==> config.mk <==
export PLATFORM = asap7
export DESIGN_NAME = reu_xfer_ctrl
export DESIGN_NICKNAME = d
export VERILOG_FILES = /design/src/rtl/reu_xfer_ctrl.sv
export SDC_FILE = /design/constraint.sdc
export NUM_CORES = 1
export LEC_CHECK = 0
export ABC_AREA = 1
export BUFFER_PORTS_ARGS = -buffer_cell BUFx2_ASAP7_75t_R
export CAP_MARGIN = 10
export CORE_MARGIN = 3
export CORE_UTILIZATION = 40
export CORNER = TC
export DETAILED_ROUTE_END_ITERATION = 7
export GPL_TIMING_DRIVEN = 0
export PLACE_DENSITY = 0.73
export SETUP_SLACK_MARGIN = 10.0
export SLEW_MARGIN = 20
export SYNTH_ARGS = -nofsm -noshare
export SYNTH_HDL_FRONTEND = slang
export SYNTH_SLANG_ARGS = --single-unit
==> constraint.sdc <==
# times in ps, capacitances in fF
create_clock -name PHI2 -period 300 [get_ports PHI2]
set_clock_uncertainty 5 [all_clocks]
set_input_delay 30 -clock PHI2 [delete_from_list [all_inputs] [get_ports PHI2]]
set_output_delay 30 -clock PHI2 [all_outputs]
set_load 10 [all_outputs]
==> src/rtl/reu_xfer_ctrl.sv <==
// REU transfer controller: arms on a command, takes the C64 bus via DMA and
// sequences byte cycles, length counting, autoload and status flags.
module reu_xfer_ctrl #(
  parameter int LEN_W = 16
) (
  input  logic             PHI2,
  input  logic             nRESET,
  input  logic             Execute,
  input  logic             Immediate,
  input  logic             FF00Wr,
  input  logic             BA,
  input  logic [1:0]       XferType,
  input  logic             Autoload,
  input  logic             LenLoad,
  input  logic [LEN_W-1:0] LenIn,
  input  logic             Equal,
  input  logic             StatusRd,
  output logic             DMA,
  output logic             DMARW,
  output logic             RAMRD,
  output logic             RAMWR,
  output logic             NextCA,
  output logic             NextREUA,
  output logic             ExecClr,
  output logic             RegReset,
  output logic             XferEnd,
  output logic             VerifyErr,
  output logic [LEN_W-1:0] LenCnt
);

  localparam logic [1:0] XT_C64_TO_REU = 2'b00;
  localparam logic [1:0] XT_REU_TO_C64 = 2'b01;
  localparam logic [1:0] XT_SWAP       = 2'b10;
  localparam logic [1:0] XT_VERIFY     = 2'b11;

  localparam logic [LEN_W-1:0] LEN_ONE  = LEN_W'(1);
  localparam logic [LEN_W-1:0] LEN_ONES = '1;

  typedef enum logic [2:0] {
    S_IDLE,
    S_ARMED,
    S_START,
    S_XFER,
    S_SWAPB,
    S_DONE
  } state_t;

  state_t           state_reg;
  logic [LEN_W-1:0] len_cnt_reg;
  logic [LEN_W-1:0] len_copy_reg;
  logic             xfer_end_reg;
  logic             verify_err_reg;

  logic advance;
  logic last_byte;
  logic verify_fail;
  logic start_entry;
  logic len_load_ok;

  // A byte "advances" when both address counters step; that is also the
  // only cycle the length counter moves and termination is evaluated.
  assign advance = BA && ((state_reg == S_XFER && XferType != XT_SWAP) ||
                          state_reg == S_SWAPB);
  assign last_byte   = (len_cnt_reg == LEN_ONE);
  assign verify_fail = BA && state_reg == S_XFER && XferType == XT_VERIFY && !Equal;
  assign start_entry = Execute && ((state_reg == S_IDLE && Immediate) ||
                                   (state_reg == S_ARMED && FF00Wr));
  assign len_load_ok = LenLoad && (state_reg == S_IDLE || state_reg == S_ARMED);

  always_comb begin
    DMARW    = 1'b1;
    RAMRD    = 1'b0;
    RAMWR    = 1'b0;
    NextCA   = 1'b0;
    NextREUA = 1'b0;
    if (state_reg == S_XFER && BA) begin
      case (XferType)
        XT_C64_TO_REU: begin
          RAMWR    = 1'b1;
          NextCA   = 1'b1;
          NextREUA = 1'b1;
        end
        XT_REU_TO_C64: begin
          DMARW    = 1'b0;
          RAMRD    = 1'b1;
          NextCA   = 1'b1;
          NextREUA = 1'b1;
        end
        XT_SWAP: begin
          // First half of a swap: latch both bytes, addresses stay put.
          RAMRD = 1'b1;
        end
        default: begin
          RAMRD    = 1'b1;
          NextCA   = 1'b1;
          NextREUA = 1'b1;
        end
      endcase
    end else if (state_reg == S_SWAPB && BA) begin
      DMARW    = 1'b0;
      RAMWR    = 1'b1;
      NextCA   = 1'b1;
      NextREUA = 1'b1;
    end
  end

  assign DMA       = (state_reg == S_START) || (state_reg == S_XFER) || (state_reg == S_SWAPB);
  assign ExecClr   = (state_reg == S_DONE);
  assign RegReset  = (state_reg == S_DONE) && Autoload;
  assign XferEnd   = xfer_end_reg;
  assign VerifyErr = verify_err_reg;
  assign LenCnt    = len_cnt_reg;

  always_ff @(negedge PHI2 or negedge nRESET) begin
    if (!nRESET) begin
      state_reg <= S_IDLE;
    end else begin
      case (state_reg)
        S_IDLE: begin
          if (Execute) state_reg <= Immediate ? S_START : S_ARMED;
        end
        S_ARMED: begin
          // A cancelled command takes precedence over a trigger in the same cycle.
          if (!Execute)    state_reg <= S_IDLE;
          else if (FF00Wr) state_reg <= S_START;
        end
        S_START: state_reg <= S_XFER;
        S_XFER: begin
          if (BA) begin
            if (XferType == XT_SWAP)              state_reg <= S_SWAPB;
            else if (last_byte || verify_fail)    state_reg <= S_DONE;
          end
        end
        S_SWAPB: begin
          if (BA) state_reg <= last_byte ? S_DONE : S_XFER;
        end
        S_DONE:  state_reg <= S_IDLE;
        default: state_reg <= S_IDLE;
      endcase
    end
  end

  always_ff @(negedge PHI2 or negedge nRESET) begin
    if (!nRESET) begin
      len_cnt_reg  <= LEN_ONES;
      len_copy_reg <= LEN_ONES;
    end else if (state_reg == S_DONE && Autoload) begin
      len_cnt_reg <= len_copy_reg;
    end else if (advance) begin
      // Wraps modulo 2^LEN_W, so a loaded 0 yields a full 2^LEN_W block.
      len_cnt_reg <= len_cnt_reg - LEN_ONE;
    end else if (len_load_ok) begin
      len_cnt_reg  <= LenIn;
      len_copy_reg <= LenIn;
    end
  end

  // Set events win over a coincident status read.
  always_ff @(negedge PHI2 or negedge nRESET) begin
    if (!nRESET) begin
      xfer_end_reg   <= 1'b0;
      verify_err_reg <= 1'b0;
    end else begin
      if (advance && last_byte)          xfer_end_reg <= 1'b1;
      else if (StatusRd || start_entry)  xfer_end_reg <= 1'b0;

      if (verify_fail)                   verify_err_reg <= 1'b1;
      else if (StatusRd || start_entry)  verify_err_reg <= 1'b0;
    end
  end

endmodule

==> impl_results.md, run 1 <==
- Slowest cell delay on critical path: 60 ps
- Final hold violations: 0
- Die Y: 16.3 um
- TritonCTS clock tree: done
- Initial core utilization: 0.414
- WL/cell: 1.88 um
- Io pins: 54
- Hold bufs inserted after CTS: 0
- Die Width: roughly 16 um
- Setup ws final: -171 ps
- Vias in the first global route: ~3600
- Fill count: 524
- Post-synthesis sequential area ratio: 0.331
- Post-Synthesis Cells: between 300 and 400
- WP data required: approximately 270 ps
- Number of CTS-inserted buffers: 5
- Most frequent cell after synthesis: NOR2x1
- Crit path launch type: flip-flop
- Critical path startpoint: state_reg[2]
- R2R Path End: LenCnt[15]
- Fin area: 66.5 sq um
- Leakage: ~60 nW
- Row count: 37
- R2R Path Start: LenCnt[1]
- Antenna cells: 0
- Root Buffer: BUFx2
- Peak supply drop: a little over 8 mV
- # nets final: 590
- Post-DRT Antenna Nets: 0
- Pre-CTS worst setup slack: -169 ps
- Yosys Warn Count: 1
- Synth-to-Final Area Change: 56.9%
- Area contributors post-synth: DFFASRHQNx1 (33%), NOR2x1 (13%), OAI21x1 (11%)
- Worst R2R Path Depth: 8
- CP most frequent cell: BUFx12f
- Final WL: approximately 1200 um
- Hpwl dp: around 810 um
- Post-synth top cells: NOR2x1 (61), NAND2x1 (45), INVx1 (43), OAI21x1 (39), DFFASRHQNx1 (37)
- Grt ovf: 0
- Failing checks: negative setup slack
- Buf/Inv on CP: 6
- Yosys cell types: 25
- DRC Markers: 0
- Final Setup Violations: 42
- Reg clk slew, reported paths: ~17 ps
- First-pass iteration count of the detailed router: 3
- Cell taking the most area after synthesis: DFFASRHQNx1
- Worst-margin pin slew: approximately 220 ps
- Worst hold slack: 66.4 ps
- R2R Setup Slk: -26 ps
- Kind of critical path: flip-flop to output pin
- H-tree Lvls: 2
- Outcome: complete, but fails checks
- Worst setup path end: NextREUA
- CP Cell Sequence: BUFx6f -> INVx6 -> NOR3x2 -> NAND2x2 -> AOI21x1 -> BUFx6f -> BUFx12f -> BUFx12f -> BUFx12f
- Post-synth ARST share: 1.00
- DP Area: between 50 and 60 sq um
- Die ar.: between 200 and 300 sq um
- DR iter-0 viols: 27
- Sum Neg Setup Slack: -2959 ps
- Share of post-route cells with drive strength above 1: 0.412
- PnR Total Power: 1.60 mW
- Clock latency on the worst-skew pair: about 70 ps
- Slew Limit Fails: 0
- Hold WC Path Type: flip-flop to flip-flop
- I/O Buffers: 53
- Critical-path top delay cell: DFFASRHQNx1
- Vias/cell: approximately 6.0
- Synthesized area: around 42 sq um
- FF+latch count, synth: 37
- DR vias: between 3000 and 4000
- Slew headroom: 0.319
- Crit path depth: 9
- RSZ-0062 raised after global routing: yes
- Core area: ~100 sq um
- Max FO, Critical Path: 4
- CP delay by family, top: buffers and inverters
- Worst Path Arrival: about 440 ps
- Setup crit end kind: output pin
- First-pass GRT wire length: between 1500 and 2000 um
- Area share of the leading cell type in the synthesized netlist: 0.331
- Main synth FF type: DFFASRHQNx1
- MaxCap Viol Count: 0
- Total track usage: 0.0512
- CTS Buffer Depth: 2
- Syn avg cell area: 0.123 sq um
- RD Place Congestion: between 0.5 and 0.6
- Largest net degree at the start of global routing: 38
- Pwr Density: 24100 mW/mm^2
- Clk sinks: 37
[where the power goes]
group	internal, mW	switching, mW
logic	0.502	0.622
registers	0.241	0.0562
clock network	0.0873	0.0958
[metal layers]
layer / vias up / wire length, um / track usage
M1: 1479 / - / -
M2: 2049 / 405 / 0.102
M3: 247 / 583 / 0.101
M4: 64 / 135 / 0.0210
M5: 0 / 75 / 0.0259
M6: 0 / 0 / 0
M7: - / 0 / 0
[repair_timing]
action	CTS	global route
setup buffers	66	23
setup endpoints to repair	45	55
resized for setup	114	16
cloned	1	1
pin swaps	18	9
[layout make-up]
class,count,area (sq um),area share
tie,37,1.62,0.0243
inverter,56,3.69,0.0555
sequential,37,14.0,0.211
tap,74,2.16,0.0324
buffer,12,2.26,0.0340
clock inverter,38,1.72,0.0259
multi-input combinational,236,25.5,0.383
clock buffer,7,1.01,0.0151
timing repair buffer,140,14.6,0.219
[placed cells by master (no fill, tap or decap), drive strengths merged, types with 2 or more instances in the layout]
cell	n
AND3	7
BUF	159
NOR2	64
OAI21	39
TIEHI	37
XOR2	7
OR2	3
AOI21	27
OR3	5
DFFASRHQN	37
OAI22	7
AO21	19
NAND3	2
NAND2	48
INV	93
OA21	5
NOR3	2
[stage by stage]
stage                util  std cells
floorplan               -        380
global placement    0.511        507
detailed placement  0.511        507
CTS                 0.631        618
global route        0.649        637
finish              0.649        637
[worst min path at each step]
stage | startpoint | endpoint | cells after the start
floorplan | VerifyErr | VerifyErr | 1
global placement | XferEnd | XferEnd | 1
detailed placement | VerifyErr | VerifyErr | 1
CTS | len_copy_reg[4] | LenCnt[4] | 3
global route | len_copy_reg[5] | LenCnt[5] | 3
finish | len_copy_reg[4] | LenCnt[4] | 3
[cell families after synthesis]
kind of cell / after synthesis / share of synthesized area
AO/OA/AOI/OAI: 97 / 0.257
XOR/XNOR: 7 / 0.0265
buffers and inverters: 70 / 0.0970
flip-flops: 37 / 0.331
other: 1 / 0.00103
AND/OR/NAND/NOR: 132 / 0.288
[worst register-to-register path: stages, from the launching register on]
cell and delay, ps:
DFFASRHQNx1 70, BUFx3 31, NAND2x1 27, NOR2x1 37
NAND2x1 53, NOR2x1 28, NAND2x1 19, AOI21x1 14
OAI21x1 16
(Power assumes the default switching activity.)
==> inputs of run 2 (changes only) <==
- PLACE_DENSITY: 0.73 -> 0.7
- clock period: 300 -> 540 ps (I/O delays scaled with it)
==> run 2 against run 1 <==
  * The flow still finishes with violations (negative setup slack)
  * Non-clock buffer count shrank 45
  * Global-route usage shrank 0.45 points
  * Critical path type unchanged
  * Wire length shrank 14%
==> impl_results.md, run 2 (same netlist as run 1, synthesis figures left out) <==
- RD Place Congestion: 0.541
- I/O Buffers: 53
- Placed cell count: around 500
- Io pins: 54
- # nets final: 545
- Register area: between 10 and 15 sq um
- Clk sinks: 37
- Multi-input logic area: between 20 and 25 sq um
- Slew headroom: 0.282
- Slowest cell delay on critical path: between 50 and 60 ps
- Crit path launch type: flip-flop
- Layout Utilization: 0.566
- Failing checks: negative setup slack
- Fill count: 568
- Clock latency on the worst-skew pair: 68 ps
- Row count: 37
- Worst Path Arrival: 556 ps
- DRC Markers: 0
- CTS Buffer Depth: 2
- Sum Neg Setup Slack: -464 ps
- Peak supply drop: 4.25 mV
- Worst hold slack: 51.4 ps
- Hold WC Path Type: flip-flop to flip-flop
- Root Buffer: BUFx2
- CP Cell Sequence: BUFx6f -> BUFx6f -> NOR2x2 -> NAND2x2 -> AOI21x1 -> BUFx6f -> BUFx12f -> BUFx12f -> BUFx12f
- Die ar.: roughly 270 sq um
- Vias/cell: ~5.9
- DR vias: 3466
- Leakage: between 40 and 50 nW
- PnR Total Power: about 0.75 mW
- Slew Limit Fails: 0
- Number of CTS-inserted buffers: 5
- DR iter-0 viols: 30
- Die Y: about 16 um
- M3 WL: roughly 470 um
- Final Setup Violations: 8
- Final hold violations: 0
- Antenna cells: 0
- WP data required: about 480 ps
- Core area: a little over 100 sq um
- Grt ovf: 0
- Initial core utilization: 0.414
- Share of post-route cells with drive strength above 1: 0.313
- Setup ws final: -74.8 ps
- MaxCap Viol Count: 0
- H-tree Lvls: 2
- Outcome: complete, but fails checks
- Wire length on M2: roughly 380 um
- Hpwl dp: between 700 and 800 um
- Setup crit end kind: output pin
- WL/cell: approximately 1.8 um
- RSZ-0062 raised after global routing: yes
- Most frequent cells in the layout: INVx1 (72), NOR2x1 (61), BUFx3 (55)
- First-pass iteration count of the detailed router: 4
- Vias in the first global route: roughly 3500
- Total track usage: 0.0467
- Post-DRT Antenna Nets: 0
- Most common cell after layout, fill and taps aside: INVx1
- Largest net degree at the start of global routing: 38
- Routed M4 length: ~130 um
- First-pass GRT wire length: around 1600 um
- Max FO, Critical Path: 4
- Worst-margin pin slew: ~230 ps
- TritonCTS clock tree: done
- Pwr Density: 12900 mW/mm^2
- Final WL: 1040 um
- Synth-to-Final Area Change: 36.9%
- Die Width: approximately 16 um
- Reg clk slew, reported paths: ~14 ps
- Post-route insts no fill: 591
- Critical-path top delay cell: DFFASRHQNx1
- Kind of critical path: flip-flop to output pin
- Highest Signal Layer: M5
==> run 2: cell count changes in the layout (fill, tap and decap cells not counted), moves of 4 or more <==
cell     delta
NOR2x2      -5
BUFx6f     -28
NAND2x1     +8
BUFx3      -17
BUFx12f     -4
INVx1      +10
NAND2x2     -8
NOR2x1      +5
INVx2       +7
INVx3      -12
BUFx2       +6
==> run 2: layout make-up <==
type	count	share of cell area
buffer	13	0.0307
clock buffer	6	0.00980
clock inverter	38	0.0286
inverter	56	0.0497
multi-input combinational	236	0.426
sequential	37	0.242
tap	74	0.0372
tie	37	0.0279
timing repair buffer	94	0.148
==> run 2: final timing paths <==
check / depth (start not counted) / to / from / slack [ps]
setup reg to reg: 12 / LenCnt[15] / state_reg[1] / 177
setup / recovery: 9 / NextREUA / state_reg[2] / -75
hold reg to reg: 1 / XferEnd / XferEnd / 51
max in group asynchronous: 1 / LenCnt[0] / nRESET / 133
hold / removal: 1 / XferEnd / XferEnd / 51
min in group asynchronous: 1 / state_reg[1] / nRESET / 296
==> run 2: power by group <==
group          internal [mW]  switching, mW  leakage [nW]
logic                  0.200          0.309          37.7
clock network         0.0292         0.0484          1.62
registers              0.134         0.0286          6.28
total                  0.363          0.386          45.6
==> run 2: metal layers <==
layer,GRT usage,vias to the layer above
M5,0.0267,0
M3,0.0852,187
M2,0.0926,1838
M6,0,0
M7,0,-
M4,0.0258,53
M1,-,1388
==> run 2: timing repair <==
action / CTS / global route
hold buffers: 0 / 0
setup endpoints to repair: 22 / 18
setup buffers: 32 / 13
resized for setup: 48 / 14
pin swaps: 7 / 6
==> run 2: critical path: cells and delay by family, from the launching register on <==
family / cells / cell delay, ps
buffers and inverters: 6 / 114
AO/OA/AOI/OAI: 1 / 15
AND/OR/NAND/NOR: 2 / 24
flip-flops: 1 / 60
==> run 2: through the flow <==
step                worst slack (ps)  instance area (sq um)
floorplan                      -26.6                   44.5
global placement               -68.2                   50.5
detailed placement             -71.1                   50.5
CTS                            -75.1                   56.7
global route                   -87.7                   58.0
finish                         -74.8                   58.0
==> inputs of run 3 (changes only) <==
- CORE_UTILIZATION: 40 -> 45
- GPL_TIMING_DRIVEN: 0 -> default
- PLACE_DENSITY: 0.7 -> 0.76
==> run 3 against run 2 <==
  * The flow still finishes with violations (negative setup slack)
  * Wire length decreased by 1.7%
  * Critical path depth decreased by 3
  * Final area decreased by 0.20%
  * Worst hold slack improved by 1.7 ps
  * Combinational power about the same
  * Utilization increased by 6.8 points
  * Count of clock-buffer cells in the layout decreased by 1
  * Final cell count increased by 0.51%
  * Global-route usage increased by 0.33 points
  * Die area decreased by 7.1%
  * Sequential share of layout area about the same
  * Worst setup slack improved by 23 ps
  * Highest routed layer unchanged
==> impl_results.md, run 3 (same netlist as run 1, synthesis figures left out) <==
- Largest net degree at the start of global routing: 30
- Outcome: complete, but fails checks
- Hold WC Path Type: flip-flop to flip-flop
- Setup crit end kind: output pin
- Setup ws final: -51.4 ps
- RSZ-0062 raised after global routing: yes
- Die Width: about 16 um
- R2R Setup Slk: 230 ps
- Initial core utilization: 0.464
- Vias/cell: 5.96
- Die Y: approximately 16 um
- Slew headroom: 0.753
- Antenna cells: 0
- Kind of critical path: flip-flop to output pin
- Row count: 35
- Hold Crit Start: XferEnd
- Worst R2R Path Depth: 8
- Total track usage: 0.0500
- Clk sinks: 37
- Final Setup Violations: 8
- Worst hold path depth: 1
- Root Buffer: BUFx2
- Post-DRT Antenna Nets: 0
- DP Area: around 52 sq um
- Crit path launch type: flip-flop
- Max FO, Critical Path: 3
- Most common cell after layout, fill and taps aside: INVx1
- Pwr Density: 12900 mW/mm^2
- Hold Path Sink: XferEnd
- WP data required: a little under 500 ps
- TritonCTS clock tree: done
- Vias in the first global route: around 3400
- Synth-to-Final Area Change: 36.6%
- Leakage: about 45 nW
- Share of post-route cells with drive strength above 1: 0.317
- PnR Total Power: around 0.75 mW
- Slew Limit Fails: 0
- R2R Path Start: LenCnt[0]
- Most frequent cells in the layout: INVx1 (72), NOR2x1 (61), BUFx3 (59)
- R2R Path End: LenCnt[7]
- RD Place Congestion: between 0.5 and 0.6
- Worst hold slack: 53.2 ps
- Final WL: about 1000 um
- Final hold violations: 0
- Hpwl dp: around 800 um
- Die ar.: between 200 and 250 sq um
- Io pins: 54
- Worst-margin pin slew: 79.2 ps
- Reg clk slew, reported paths: roughly 14 ps
- WL/cell: between 1.5 and 2 um
- Fin area: slightly below 60 sq um
- CTS Buffer Depth: 2
- Failing checks: negative setup slack
- MaxCap Viol Count: 0
- Core area: 91.3 sq um
- Grt ovf: 0
- First-pass iteration count of the detailed router: 4
- H-tree Lvls: 2
- First-pass GRT wire length: about 1600 um
- Layout Utilization: 0.634
- Clock latency on the worst-skew pair: 71 ps
- I/O Buffers: 53
- Worst Path Arrival: around 530 ps
- # nets final: 551
- DR vias: roughly 3500
- DR iter-0 viols: 52
- Number of CTS-inserted buffers: 5
- Hold bufs inserted after CTS: 0
- Peak supply drop: roughly 4.3 mV
- DRC Markers: 0
[run 3: changes by cell type in the layout (fill, tap and decap cells not counted), moves of 4 or more]
cell,delta
BUFx6f,+7
BUFx2,-5
BUFx12f,-4
BUFx3,+4
BUFx4f,+4
[run 3: how the worst max path moves through the flow]
stage / from / end / slack (ps) / cells after the start
finish: state_reg[1] / DMARW / -51 / 6
global placement: XferType[1] / LenCnt[5] / 2 / 11
CTS: state_reg[1] / DMARW / -54 / 6
detailed placement: XferType[1] / LenCnt[5] / -5 / 11
floorplan: state_reg[1] / NextREUA / -27 / 7
global route: state_reg[1] / DMARW / -64 / 6
[run 3: worst max-delay path: stages, from the launching register on]
cell and delay (ps):
DFFASRHQNx1 67, INVx2 19, NOR2x2 17, NAND2x2 11, AO21x1 28, AO21x1 27
BUFx6f 24
[run 3: area by class of cell]
class                           instances  area [sq um]
Fill cell                             495          33.4
Multi-Input combinational cell        236          24.4
Sequential cell                        37          14.0
Timing Repair Buffer                  113          10.8
Inverter                               56          2.84
Tap cell                               70          2.04
Clock inverter                         40          1.81
Tie cell                               37          1.62
Clock buffer                            5         0.365
[run 3: what timing repair did]
action	in CTS	in global routing
setup buffers	21	8
endpoints found under the setup margin	24	18
pin swaps	7	3
gates resized for setup	44	13
gates cloned	0	0
[run 3: per-stage QoR]
| step | setup slack, ps | instances | TNS [ps] |
|---|---|---|---|
| finish | -51.4 | 594 | -361 |
| global route | -64.1 | 594 | -455 |
| CTS | -53.9 | 586 | -373 |
| detailed placement | -4.70 | 521 | -12.1 |
| global placement | 1.86 | 521 | 0 |
| floorplan | -26.6 | 380 | -50.4 |
[run 3: layer usage]
layer	wire (um)	GRT usage	vias up
M6	0	0	0
M2	327	0.0943	1866
M5	63	0.0255	0
M1	-	-	1403
M3	480	0.0944	214
M7	0	0	-
M4	148	0.0316	60
[run 3: power by group]
group          total, mW  switching (mW)  internal [mW]
Clock             0.0749          0.0518         0.0231
Sequential         0.163          0.0295          0.134
Combinational      0.508           0.306          0.202
Total              0.746           0.387          0.359
